===== config.mk =====
export PLATFORM = asap7
export DESIGN_NAME = f8_uart_tx_periph
export DESIGN_NICKNAME = d
export VERILOG_FILES = /design/src/rtl/f8_uart_tx_periph.sv
export SDC_FILE = /design/constraint.sdc
export NUM_CORES = 1
export LEC_CHECK = 0
export ABC_AREA = 1
export BUFFER_PORTS_ARGS = -buffer_cell BUFx2_ASAP7_75t_R
export CORE_ASPECT_RATIO = 0.9
export CORE_MARGIN = 1.5
export CORE_UTILIZATION = 45
export CORNER = BC
export DETAILED_ROUTE_END_ITERATION = 10
export PLACE_DENSITY = 0.65
export SETUP_SLACK_MARGIN = 5.0
export SLEW_MARGIN = 20
export SYNTH_ARGS = -nofsm -noshare
export SYNTH_HDL_FRONTEND = slang
export SYNTH_SLANG_ARGS = --single-unit

===== constraint.sdc =====
# times in ps, capacitances in fF
create_clock -name clk -period 394 [get_ports clk]
set_input_delay 118.2 -clock clk [delete_from_list [all_inputs] [get_ports clk]]
set_output_delay 118.2 -clock clk [all_outputs]
set_load 5 [all_outputs]

===== src/rtl/f8_uart_tx_periph.sv =====
// Memory-mapped 8N1 UART transmitter on the f8 data bus: byte-lane decoded
// 8-byte register window, TX FIFO and serializer.
module f8_uart_tx_periph #(
    parameter logic [15:0] BASE       = 16'hFF00,
    parameter int unsigned FIFO_DEPTH = 4,
    parameter logic [15:0] DIV_RESET  = 16'd9
) (
    input  logic        clk,
    input  logic        reset,
    input  logic [15:0] dread_addr,
    output logic [15:0] dread_data,
    output logic        dread_hit,
    input  logic [15:0] dwrite_addr,
    input  logic [15:0] dwrite_data,
    input  logic [1:0]  dwrite_en,
    output logic        tx,
    output logic        irq
);
    localparam int unsigned PW = (FIFO_DEPTH > 1) ? $clog2(FIFO_DEPTH) : 1;
    localparam int unsigned CW = PW + 1;

    typedef enum logic [1:0] {S_IDLE, S_START, S_DATA, S_STOP} state_e;

    state_e        state_q, state_d;
    logic [15:0]   div_q, div_d, cnt_q, cnt_d;
    logic [7:0]    shreg_q, shreg_d;
    logic [2:0]    bit_q, bit_d;
    logic          tx_q, tx_d;
    logic          en_q, en_d, ien_q, ien_d, ovf_q, ovf_d;
    logic [7:0]    mem_q [FIFO_DEPTH];
    logic [PW-1:0] wp_q, rp_q;
    logic [CW-1:0] count_q, count_d;
    logic          full, empty, busy, pop, push, push_ok, ovf_clr;
    logic [7:0]    push_byte;

    assign full    = (count_q == CW'(FIFO_DEPTH));
    assign empty   = (count_q == '0);
    assign busy    = (state_q != S_IDLE);
    assign push_ok = push & ~full;
    assign count_d = count_q + CW'(push_ok) - CW'(pop);
    assign tx      = tx_q;
    assign irq     = ien_q & empty & ~busy;

    function automatic logic in_win(input logic [15:0] a);
        return a[15:3] == BASE[15:3];
    endfunction

    // Read mux: each byte lane decoded on its own, address+1 wraps naturally.
    always_comb begin
        logic [15:0] a;
        logic [7:0]  rb;
        dread_data = '0;
        dread_hit  = 1'b0;
        for (int l = 0; l < 2; l++) begin
            a  = dread_addr + 16'(l);
            rb = '0;
            if (in_win(a)) begin
                dread_hit = 1'b1;
                case (a[2:0])
                    3'd1:    rb = {4'b0, ovf_q, busy, empty, full};
                    3'd2:    rb = div_q[7:0];
                    3'd3:    rb = div_q[15:8];
                    3'd4:    rb = {6'b0, ien_q, en_q};
                    default: rb = '0;
                endcase
            end
            dread_data[8*l +: 8] = rb;
        end
    end

    // Write decode; an OVF clear in the same write beats an overflow set.
    always_comb begin
        logic [15:0] a;
        logic [7:0]  wb;
        div_d     = div_q;
        en_d      = en_q;
        ien_d     = ien_q;
        push      = 1'b0;
        push_byte = '0;
        ovf_clr   = 1'b0;
        for (int l = 0; l < 2; l++) begin
            a  = dwrite_addr + 16'(l);
            wb = dwrite_data[8*l +: 8];
            if (dwrite_en[l] && in_win(a)) begin
                case (a[2:0])
                    3'd0: begin push = 1'b1; push_byte = wb; end
                    3'd1: ovf_clr = wb[3];
                    3'd2: div_d[7:0] = wb;
                    3'd3: div_d[15:8] = wb;
                    3'd4: begin en_d = wb[0]; ien_d = wb[1]; end
                    default: ;
                endcase
            end
        end
        ovf_d = ovf_q;
        if (push && full) ovf_d = 1'b1;
        if (ovf_clr)      ovf_d = 1'b0;
    end

    // Serializer next state; the bit counter reloads from the live divider.
    always_comb begin
        state_d = state_q;
        cnt_d   = cnt_q;
        shreg_d = shreg_q;
        bit_d   = bit_q;
        tx_d    = tx_q;
        pop     = 1'b0;
        case (state_q)
            S_IDLE: begin
                tx_d = 1'b1;
                if (en_q && !empty) begin
                    state_d = S_START;
                    pop     = 1'b1;
                    shreg_d = mem_q[rp_q];
                    cnt_d   = div_q;
                    tx_d    = 1'b0;
                end
            end
            S_START: begin
                if (cnt_q == '0) begin
                    state_d = S_DATA;
                    cnt_d   = div_q;
                    bit_d   = '0;
                    tx_d    = shreg_q[0];
                end else begin
                    cnt_d = cnt_q - 16'd1;
                end
            end
            S_DATA: begin
                if (cnt_q == '0) begin
                    cnt_d = div_q;
                    if (bit_q == 3'd7) begin
                        state_d = S_STOP;
                        tx_d    = 1'b1;
                    end else begin
                        bit_d   = bit_q + 3'd1;
                        shreg_d = {1'b0, shreg_q[7:1]};
                        tx_d    = shreg_q[1];
                    end
                end else begin
                    cnt_d = cnt_q - 16'd1;
                end
            end
            S_STOP: begin
                if (cnt_q == '0) begin
                    if (en_q && !empty) begin
                        state_d = S_START;
                        pop     = 1'b1;
                        shreg_d = mem_q[rp_q];
                        cnt_d   = div_q;
                        tx_d    = 1'b0;
                    end else begin
                        state_d = S_IDLE;
                        tx_d    = 1'b1;
                    end
                end else begin
                    cnt_d = cnt_q - 16'd1;
                end
            end
            default: state_d = S_IDLE;
        endcase
    end

    always_ff @(posedge clk or negedge reset) begin
        if (!reset) begin
            state_q <= S_IDLE;
            cnt_q   <= '0;
            shreg_q <= '0;
            bit_q   <= '0;
            tx_q    <= 1'b1;
            div_q   <= DIV_RESET;
            en_q    <= 1'b0;
            ien_q   <= 1'b0;
            ovf_q   <= 1'b0;
            wp_q    <= '0;
            rp_q    <= '0;
            count_q <= '0;
        end else begin
            state_q <= state_d;
            cnt_q   <= cnt_d;
            shreg_q <= shreg_d;
            bit_q   <= bit_d;
            tx_q    <= tx_d;
            div_q   <= div_d;
            en_q    <= en_d;
            ien_q   <= ien_d;
            ovf_q   <= ovf_d;
            count_q <= count_d;
            if (push_ok) wp_q <= wp_q + PW'(1);
            if (pop)     rp_q <= rp_q + PW'(1);
        end
    end

    // FIFO storage needs no reset; occupancy is tracked by count_q.
    always_ff @(posedge clk) begin
        if (push_ok) mem_q[wp_q] <= push_byte;
    end

endmodule


Yosys cells after proc, flatten, opt, wreduce, memory -nomap -nowiden --
Memory sizes are Yosys's and may differ from the RTL's. Cells that the tools add are included.
Operators by class: equal/unequal tests 31, reduce and logical (&&, ||, !) cells 19, bitwise operators 5, mux-type cells 65, add/subtract/negate cells 8
Operators by type and width (number):
- $mux 8 | 14
- $mux 16 | 5
- $pmux 8 s4 | 2
- $eq 13x13->1 const B | 4
- $pmux 16 s3 | 1
- $add 16x1->16 const B | 2
- $mux 1 | 30
- $eq 3x2->1 const B | 8
- $pmux 8 s3 | 1
- $eq 3x3->1 const B | 6
- $logic_not 16->1 | 1
- $sub 16x1->16 const B | 1
- $eq 3x1->1 const B | 4
- $ne 2x2->1 const B | 6
- $mux 2 | 5
- $logic_not 3->1 | 3
- $mux 3 | 3
- $pmux 2 s4 | 1
- $reduce_and 4->1 | 2
- $pmux 3 s2 | 1
- $reduce_bool 2->1 | 3
- $reduce_and 5->1 | 1
- $add 2x1->2 const B | 2
- $eq 2x2->1 const B | 2
- other kinds (14) | 20
Storage, ports and cells: register bits 56, memories kept 1, memory bits (writable) 32
Memories:
- mem_q | words 4, width 8, rd ports 1, clocked after memory_dff 0, write ports 1, RTL line 30 | logic [7:0] mem_q [FIFO_DEPTH];

Logic depth before layout (Yosys ltp) --
Gate-level depths: netlist (run 1).
depth in word-level cells 8, gate-level depth with buffers 14, depth with buffers taken out 14

Least setup slack after synthesis (run 1) --
OpenSTA, ideal clock, no wires.
path kind input port to output port, start point in dread_addr[15], end point out dread_data[0], buffers on the path 0, stages on the path 5, required time 275.8 ps, arrival 240.9 ps, setup slack 34.9 ps, path through AND3x1 AND5x1 AND3x1 AND3x1 OA21x2
Between the ends: word-level cells in the longest chain between the ends 2
Ends and longest elaborated chain:
- start: declaration | RTL line 10 | input logic [15:0] dread_addr,
- $eq 13x13->1 | RTL line 45 | return a[15:3] == BASE[15:3];
- $mux 8 | RTL line 57 | if (in_win(a)) begin
- end: declaration | RTL line 11 | output logic [15:0] dread_data,
Every way passes these cells.

Final worst setup path (run 1) --
start point in dread_addr[8], end point out dread_data[0]
The elaborated chain is that of the path after synthesis.

==> reports/results.env, run 1 <==
TIMING.FINAL.CRIT_PERIOD_PS=380
DETAIL_ROUTE.FIRST_PASS.ITERATIONS=4
CTS_INSERTED_BUFFERS=9
CLK-INSERTION-DELAY-LATE_PS=51
GRT_MAX_DEGREE=39
DIE_AREA_UM2=321
SYNTH_SEQUENTIAL_AREA_RATIO=0.305
WORST-ENDPOINT-REQUIRED_PS=276
P_PER_AREA_nW_PER_UM2=9580
POST_SYNTH_INSTANCE_AREA_UM2=100
WL_PER_CELL_UM=1.98
SYNTH.MOST_COMMON_CELL='NAND2x1'
OUTCOME='complete, no violations'
YS_FF_LATCH=88
CRITICAL_PATH_PEAK_FANOUT=5
DRIVE_ABOVE_1_SHARE=0.206
YOSYS-TOP-CELLS-AREA='DFFASRHQNx1 (21%), NAND2x1 (15%), DFFHQNx1 (9.3%), AO21x1 (8.0%), NOR2x1 (8.0%)'
VDD_DROP_MAX_uV=4960
DRTITER0DRC=135
FMAX_GHz=2.63
TIGHTESTPINTRANSITION_PS=139
WORST_PATH_LARGEST_CELL_DELAY_PS=33
FLOW.AREA_GROWTH_FROM_SYNTHESIS_PCT=11.5
LEAKAGEPOWER_nW=65.1
SYNTHESIS.YOSYS.WARNINGS=1
CRITICAL_PATH.CELL_CHAIN='BUFx2 -> INVx1 -> OR5x1 -> INVx1 -> AND3x1 -> AND3x1 -> OA21x2 -> BUFx2'
FILLCELLCOUNT=1225
POST_CTS_HOLD_BUFFER_COUNT=0
GRT_USAGE=0.0810
COUNT_OF_UNIQUE_LIBRARY_CELLS_INSTANTIATED_BY_YOSYS=39
GRT_FIRST_PASS_WIRELENGTH_UM=3390
SYNTH.AVG_CELL_AREA_UM2=0.119
ASYNC_RESET_FF_FRAC=0.636
CLOCK_PATH_BUFFERS=2
COMBINED_AREA_OF_THE_MULTI_INPUT_LOGIC_CELLS_UM2=62.3
VIA_COUNT=7339
DP.FINAL_HPWL_UM=1640
M3_USAGE=0.148
REPORT.FINAL.SETUP_VIOL=0
NUMBER_OF_NETS_AT_THE_END_OF_THE_FLOW=1021
TIMING.FINAL.WS_SETUP_PS=13.8
POSTLAYOUTCOREUTIL=0.518
TRITONCTS='built'
DETAIL-ROUTE-ANTENNA-NETS=0
NETLIST_TOP_CELLS_COUNT='NAND2x1 (170), INVx1 (110), AO21x1 (92), NOR2x1 (92), DFFASRHQNx1 (56)'
FIN_TOTAL_PWR_mW=1.07
PORT_BUFFERS=70
FLOORPLAN.INITIALDENSITY=0.464
CTS.SINKS=88
SYN_INST=844
TIMING_MAX_TRANSITION_VIOLATIONS_FINAL=0
WORST_SETUP_PATH_END_KIND='primary output'
POST-CTS-SETUP-BUFFER-COUNT=0
IOPINCOUNT=71
CAP_VIOLATIONS=0
FP-ROW-COUNT=51
WORST_EP_ARRIVAL_TIME_PS=262
TOTALNEGATIVESETUPSLACK_PS=0
CRITICAL-PATH-TOP-DELAY-FAMILY='simple AND/OR/NAND/NOR gates'
CLKTRANSATPATHREGS_PS=21
REMAINING_DRC_ERRORS=0
WORST_CLOCK_SKEW_PS=4.29
CORE-AREA_UM2=216
REGISTER_AREA_UM2=30.6
FIRST_GLOBAL_VIAS=6629
POST_DRT_VIA_CELL_RATIO=6.83
GRT_BUSIEST_LAYER='M2'
GRT_SETUP_UNREPAIRED='no'
POST-ROUTE-PERIOD-UTIL=0.965
USE_M2=0.204
H-TREE-DEPTH=3
FINALWEIGHTEDCONGESTION=0.574
SYNTH_TOP_CELL_BY_AREA='DFFASRHQNx1'
DIE_W_UM=18.7
DIE_H_UM=17.2
FINALHOLDVIOLCOUNT=0
POST_CTS_RESIZE_COUNT=0
PATH_BUF_INV=4
ANTENNA_CELLS=0
CRITICAL_PATH.STARTPOINT_TYPE='input port'
SYNTH_TOP_CELL_AREA_SHARE=0.212
PRECTSSETUPSLACK_PS=13.0
CRIT_PATH_TOP_DELAY_CELL='OR5x1'
GRT.OVERFLOW.TOTAL=0
CTS_ROOT_BUF='BUFx4'
WIRELENGTH_UM=2120
SYNTH_FLOP_CELL='DFFASRHQNx1'
TIMING.HOLD.WORST.CLASS='flip-flop to flip-flop'
GR-USAGE-M4=0.0275
WORST-SETUP-PATH-TYPE='input port to primary output'
MAXSLEWHEADROOM=0.565
==> metrics by stage <==
| stage | hold WS, ps | instances | cell area, µm² |
|---|---|---|---|
| after CTS | 38.5 | 1075 | 112 |
| after global placement | 38.2 | 1059 | 110 |
| after floorplan | 36.9 | 899 | 103 |
| final | 37.9 | 1075 | 112 |
| after detailed placement | 38.3 | 1059 | 110 |
| after global routing | 39.2 | 1075 | 112 |
==> placed cells by master (no fill, tap or decap), types with 15 or more instances in the layout <==
master       netlist  routed
AND2x2            42      42
AND3x1            20      20
AO21x1            92      92
AO32x1            18      18
AOI21x1           19      19
AOI22x1           20      20
BUFx2             21      70
BUFx3              4      15
DFFASRHQNx1       56      56
DFFHQNx1          32      32
INVx1            110     110
NAND2x1          170     170
NOR2x1            92      92
OAI21x1           49      49
TIEHIx1            1      56
==> registers in the layout, indices dropped and copies added (netlist names), 3 cells and up <==
| register | cells |
|---|---|
| count_q | 3 |
| bit_q | 3 |
| shreg_q | 8 |
| mem_q | 32 |
| cnt_q | 16 |
| div_q | 16 |
==> where the power goes <==
| group | leakage (nW) | switching (mW) | total (mW) | internal [mW] |
|---|---|---|---|---|
| sequential | 11.2 | 0.0416 | 0.365 | 0.323 |
| clock | 1.60 | 0.136 | 0.236 | 0.100 |
| combinational | 52.3 | 0.261 | 0.468 | 0.207 |
==> worst paths after layout <==
| check | slack (ps) | startpoint | cells past startpoint | endpoint |
|---|---|---|---|---|
| max | 14 | dread_addr[8] | 8 | dread_data[0] |
| min in group asynchronous | 86 | reset | 1 | cnt_q[7] |
| max reg2reg | 72 | cnt_q[2] | 11 | cnt_q[12] |
| min reg2reg | 38 | tx | 1 | tx |
| max in group asynchronous | 236 | reset | 2 | shreg_q[4] |
| min | 38 | tx | 1 | tx |
==> per-layer routing <==
layer | up-vias | wire [µm]
M1 | 2938 | -
M2 | 3994 | 911
M3 | 349 | 970
M4 | 58 | 181
M5 | 0 | 61
M6 | 0 | 0
M7 | - | 0
==> kinds of logic (layout without fill, tap and decap cells) <==
kind of cell	after synthesis	in the layout	synth area share
buffers and inverters	141	215	0.0721
other	1	56	0.000437
and+or+nand+nor	369	369	0.346
adders and majority gates	1	1	0.00204
xor gates and xnor gates	18	18	0.0290
DFF	88	88	0.305
AOI/OAI and AO/OA	226	226	0.245
==> final cells by class <==
class                           count  share of cell area
Clock inverter                      6             0.00522
Clock buffer                       10              0.0121
Inverter                          114              0.0452
Sequential cell                    88               0.274
Multi-Input combinational cell    614               0.558
Tie cell                           56              0.0219
Tap cell                          102              0.0266
Timing Repair Buffer               85              0.0574
Note: power is estimated with default switching activity, not from simulation.
==> run 2: changes to the inputs <==
--- a/config.mk
+++ b/config.mk
@@ -13,6 +13,7 @@
 export CORNER = BC
 export DETAILED_ROUTE_END_ITERATION = 10
 export PLACE_DENSITY = 0.65
+export REMOVE_ABC_BUFFERS = 1
 export SETUP_SLACK_MARGIN = 5.0
 export SLEW_MARGIN = 20
 export SYNTH_ARGS = -nofsm -noshare
==> reports/results.env, run 2 (synthesis results as in run 1) <==
TRITONCTS='built'  # unchanged
CLOCK_POWER_SHARE=0.191  # was 0.221
WIRELENGTH_UM=2100  # was 2120 µm
DETAIL_ROUTE.WIRELENGTH.M2_UM=880  # was 911 µm
WORST-ENDPOINT-REQUIRED_PS=276  # about the same
ROUTE.M3.WL_UM=981  # was 970 µm
WORST_SETUP_PATH_END_KIND='primary output'  # unchanged
SHARE_SEQ_OF_TOTAL_POWER=0.354  # was 0.341
WORST_EP_ARRIVAL_TIME_PS=261  # was 262 ps
DRTITER0DRC=119  # was 135
WORST_CLOCK_SKEW_PS=4.37  # was 4.29 ps
TIGHTESTPINTRANSITION_PS=117  # was 139 ps
POST-CTS-SETUP-BUFFER-COUNT=0  # unchanged
POST-ROUTE-PERIOD-UTIL=0.962  # was 0.965
ANTENNA_CELLS=0  # unchanged
PORT_BUFFERS=70  # unchanged
MAXSLEWHEADROOM=0.635  # was 0.565
GRT_SETUP_UNREPAIRED='no'  # unchanged
REGTOREGENDPOINT='cnt_q[12]'  # unchanged
WORST-SETUP-PATH-TYPE='input port to primary output'  # unchanged
FILLCELLCOUNT=1227  # was 1,225
MOSTFREQUENTLAYOUTCELL='NAND2x1'  # unchanged
POWER_SWITCHING_SHARE=0.409  # was 0.410
DRIVE_ABOVE_1_SHARE=0.208  # was 0.206
FF2FF_SETUP_SLACK_PS=75  # was 72 ps
HOLD_END='tx'  # unchanged
FINALHOLDVIOLCOUNT=0  # unchanged
MOST_USED_CELLS_IN_THE_LAYOUT_EXCLUDING_FILL_AND_TAP_CELLS='NAND2x1 (170), INVx1 (110), NOR2x1 (92), AO21x1 (92), BUFx2 (72)'  # was NAND2x1 (170), INVx1 (110), NOR2x1 (92), AO21x1 (92), BUFx2 (70)
TIMING.FINAL.CRIT_PERIOD_PS=379  # was 380 ps
CTS_INSERTED_BUFFERS=9  # unchanged
REGISTER_AREA_UM2=30.6  # unchanged
GRT_USAGE=0.0789  # was 0.0810
DIE_H_UM=17.2  # unchanged
TOTALNEGATIVESETUPSLACK_PS=0  # unchanged
P_INT_uW=609  # was 631 µW
IOPINCOUNT=71  # unchanged
REPORT.FINAL.SETUP_VIOL=0  # unchanged
FP-ROW-COUNT=51  # unchanged
CLKTRANSATPATHREGS_PS=21  # about the same
POST_CTS_RESIZE_COUNT=0  # unchanged
POST_DRT_VIA_CELL_RATIO=6.84  # was 6.83
CRIT-REG2REG-LAUNCH='cnt_q[2]'  # unchanged
LARGEST_REGISTER_FF_COUNT=32  # unchanged
DETAIL_ROUTE.FIRST_PASS.ITERATIONS=4  # unchanged
TOP_REGISTER='mem_q'  # unchanged
CLK-INSERTION-DELAY-LATE_PS=50  # was 51 ps
FLOW.AREA_GROWTH_FROM_SYNTHESIS_PCT=11.4  # was 11.5%
FINALWEIGHTEDCONGESTION=0.573  # was 0.574
REMAINING_DRC_ERRORS=0  # unchanged
CAP_VIOLATIONS=0  # unchanged
GRT.OVERFLOW.TOTAL=0  # unchanged
P_PER_AREA_nW_PER_UM2=9240  # was 9580 nW/µm²
CRITICAL_PATH_PEAK_FANOUT=5  # unchanged
CLOCK_PATH_BUFFERS=2  # unchanged
P_SW_uW=422  # was 438 µW
NUMBER_OF_NETS_AT_THE_END_OF_THE_FLOW=1024  # was 1,021
DETAIL-ROUTE-ANTENNA-NETS=0  # unchanged
FMAX_GHz=2.64  # was 2.63 GHz
TIMING_MAX_TRANSITION_VIOLATIONS_FINAL=0  # unchanged
WL_PER_CELL_UM=1.94  # was 1.98 µm
LEADING_REGISTERS_BY_FLOP_COUNT='mem_q x32, cnt_q x16, div_q x16'  # unchanged
DIE_AREA_UM2=321  # unchanged
HP-START='tx'  # unchanged
DP.FINAL_HPWL_UM=1630  # was 1640 µm
POWER.SHARE.COMBINATIONAL=0.454  # was 0.438
CTS_ROOT_BUF='BUFx4'  # unchanged
TIMING.HOLD.WORST.CLASS='flip-flop to flip-flop'  # unchanged
VIA_COUNT=7373  # was 7,339
COMBINED_AREA_OF_THE_MULTI_INPUT_LOGIC_CELLS_UM2=62.3  # unchanged
DIE_W_UM=18.7  # unchanged
WORST_HOLD_PATH.NUM_CELLS=1  # unchanged
GRT_MAX_DEGREE=29  # was 39
GRT_FIRST_PASS_WIRELENGTH_UM=3310  # was 3390 µm
WHS_PS=38.3  # was 37.9 ps
CORE-AREA_UM2=216  # unchanged
CRITICAL_PATH.STARTPOINT_TYPE='input port'  # unchanged
POST_CTS_HOLD_BUFFER_COUNT=0  # unchanged
DP.CELLS=1062  # was 1,059
FIRST_GLOBAL_VIAS=6548  # was 6,629
LEAKAGEPOWER_nW=65.0  # was 65.1 nW
DETAILROUTE.WIRELENGTH.M4_UM=162  # was 181 µm
REG2REGPATHDEPTH=11  # unchanged
FLOORPLAN.INITIALDENSITY=0.464  # unchanged
CTS.SINKS=88  # unchanged
VDD_DROP_MAX_uV=3910  # was 4960 µV
OUTCOME='complete, no violations'  # unchanged
INSTANCES_NO_FILL=1078  # was 1,075
H-TREE-DEPTH=3  # unchanged
## run 2: area by class of cell
cell class,instances,area share
inverters,114,0.0452
clock buffers,13,0.0116
repair buffers,88,0.0599
clock inverters,3,0.00222
well taps,102,0.0267
flip-flops and latches,88,0.274
multi-input cells,614,0.559
tie cells,56,0.0220
## run 2: power by group through the flow
stage	Clock [mW]	Sequential (mW)	Combinational (mW)
2_1_floorplan	0	0.369	0.401
5_1_grt	0.210	0.368	0.493
4_1_cts	0.201	0.366	0.469
3_5_place_dp	0	0.375	0.468
6_report	0.197	0.365	0.469
3_3_place_gp	0	0.375	0.466
## run 2: routing by layer
metal,part of all wire,vias up,global-route usage
M7,0,-,0
M6,0,0,0
M5,0.034,0,0.0227
M4,0.077,67,0.0169
M3,0.47,367,0.149
M2,0.42,3996,0.197
M1,-,2943,-
## run 2: worst max-delay path by stage
stage	end	startpoint	slack, ps	cells after the start
global placement	dread_data[0]	dread_addr[8]	15	8
finish	dread_data[0]	dread_addr[8]	15	8
detailed placement	dread_data[0]	dread_addr[8]	15	8
CTS	dread_data[0]	dread_addr[8]	15	8
global route	dread_data[0]	dread_addr[8]	10	8
floorplan	dread_data[11]	dread_addr[2]	10	5
## run 2: worst max-delay path: stages
cell    delay (ps)
BUFx2           10
INVx1            6
OR5x1           33
INVx1            8
AND3x1          20
AND3x1          27
OA21x2          18
BUFx2           19
## run 2: per-stage QoR
stage	setup WS (ps)	cell area (µm²)	util	total power, mW
2_1_floorplan	9.56	100	-	0.770
3_3_place_gp	15.1	110	0.510	0.841
3_5_place_dp	14.7	110	0.510	0.843
4_1_cts	14.7	112	0.517	1.03
5_1_grt	10.2	112	0.517	1.07
6_report	14.9	112	0.517	1.03
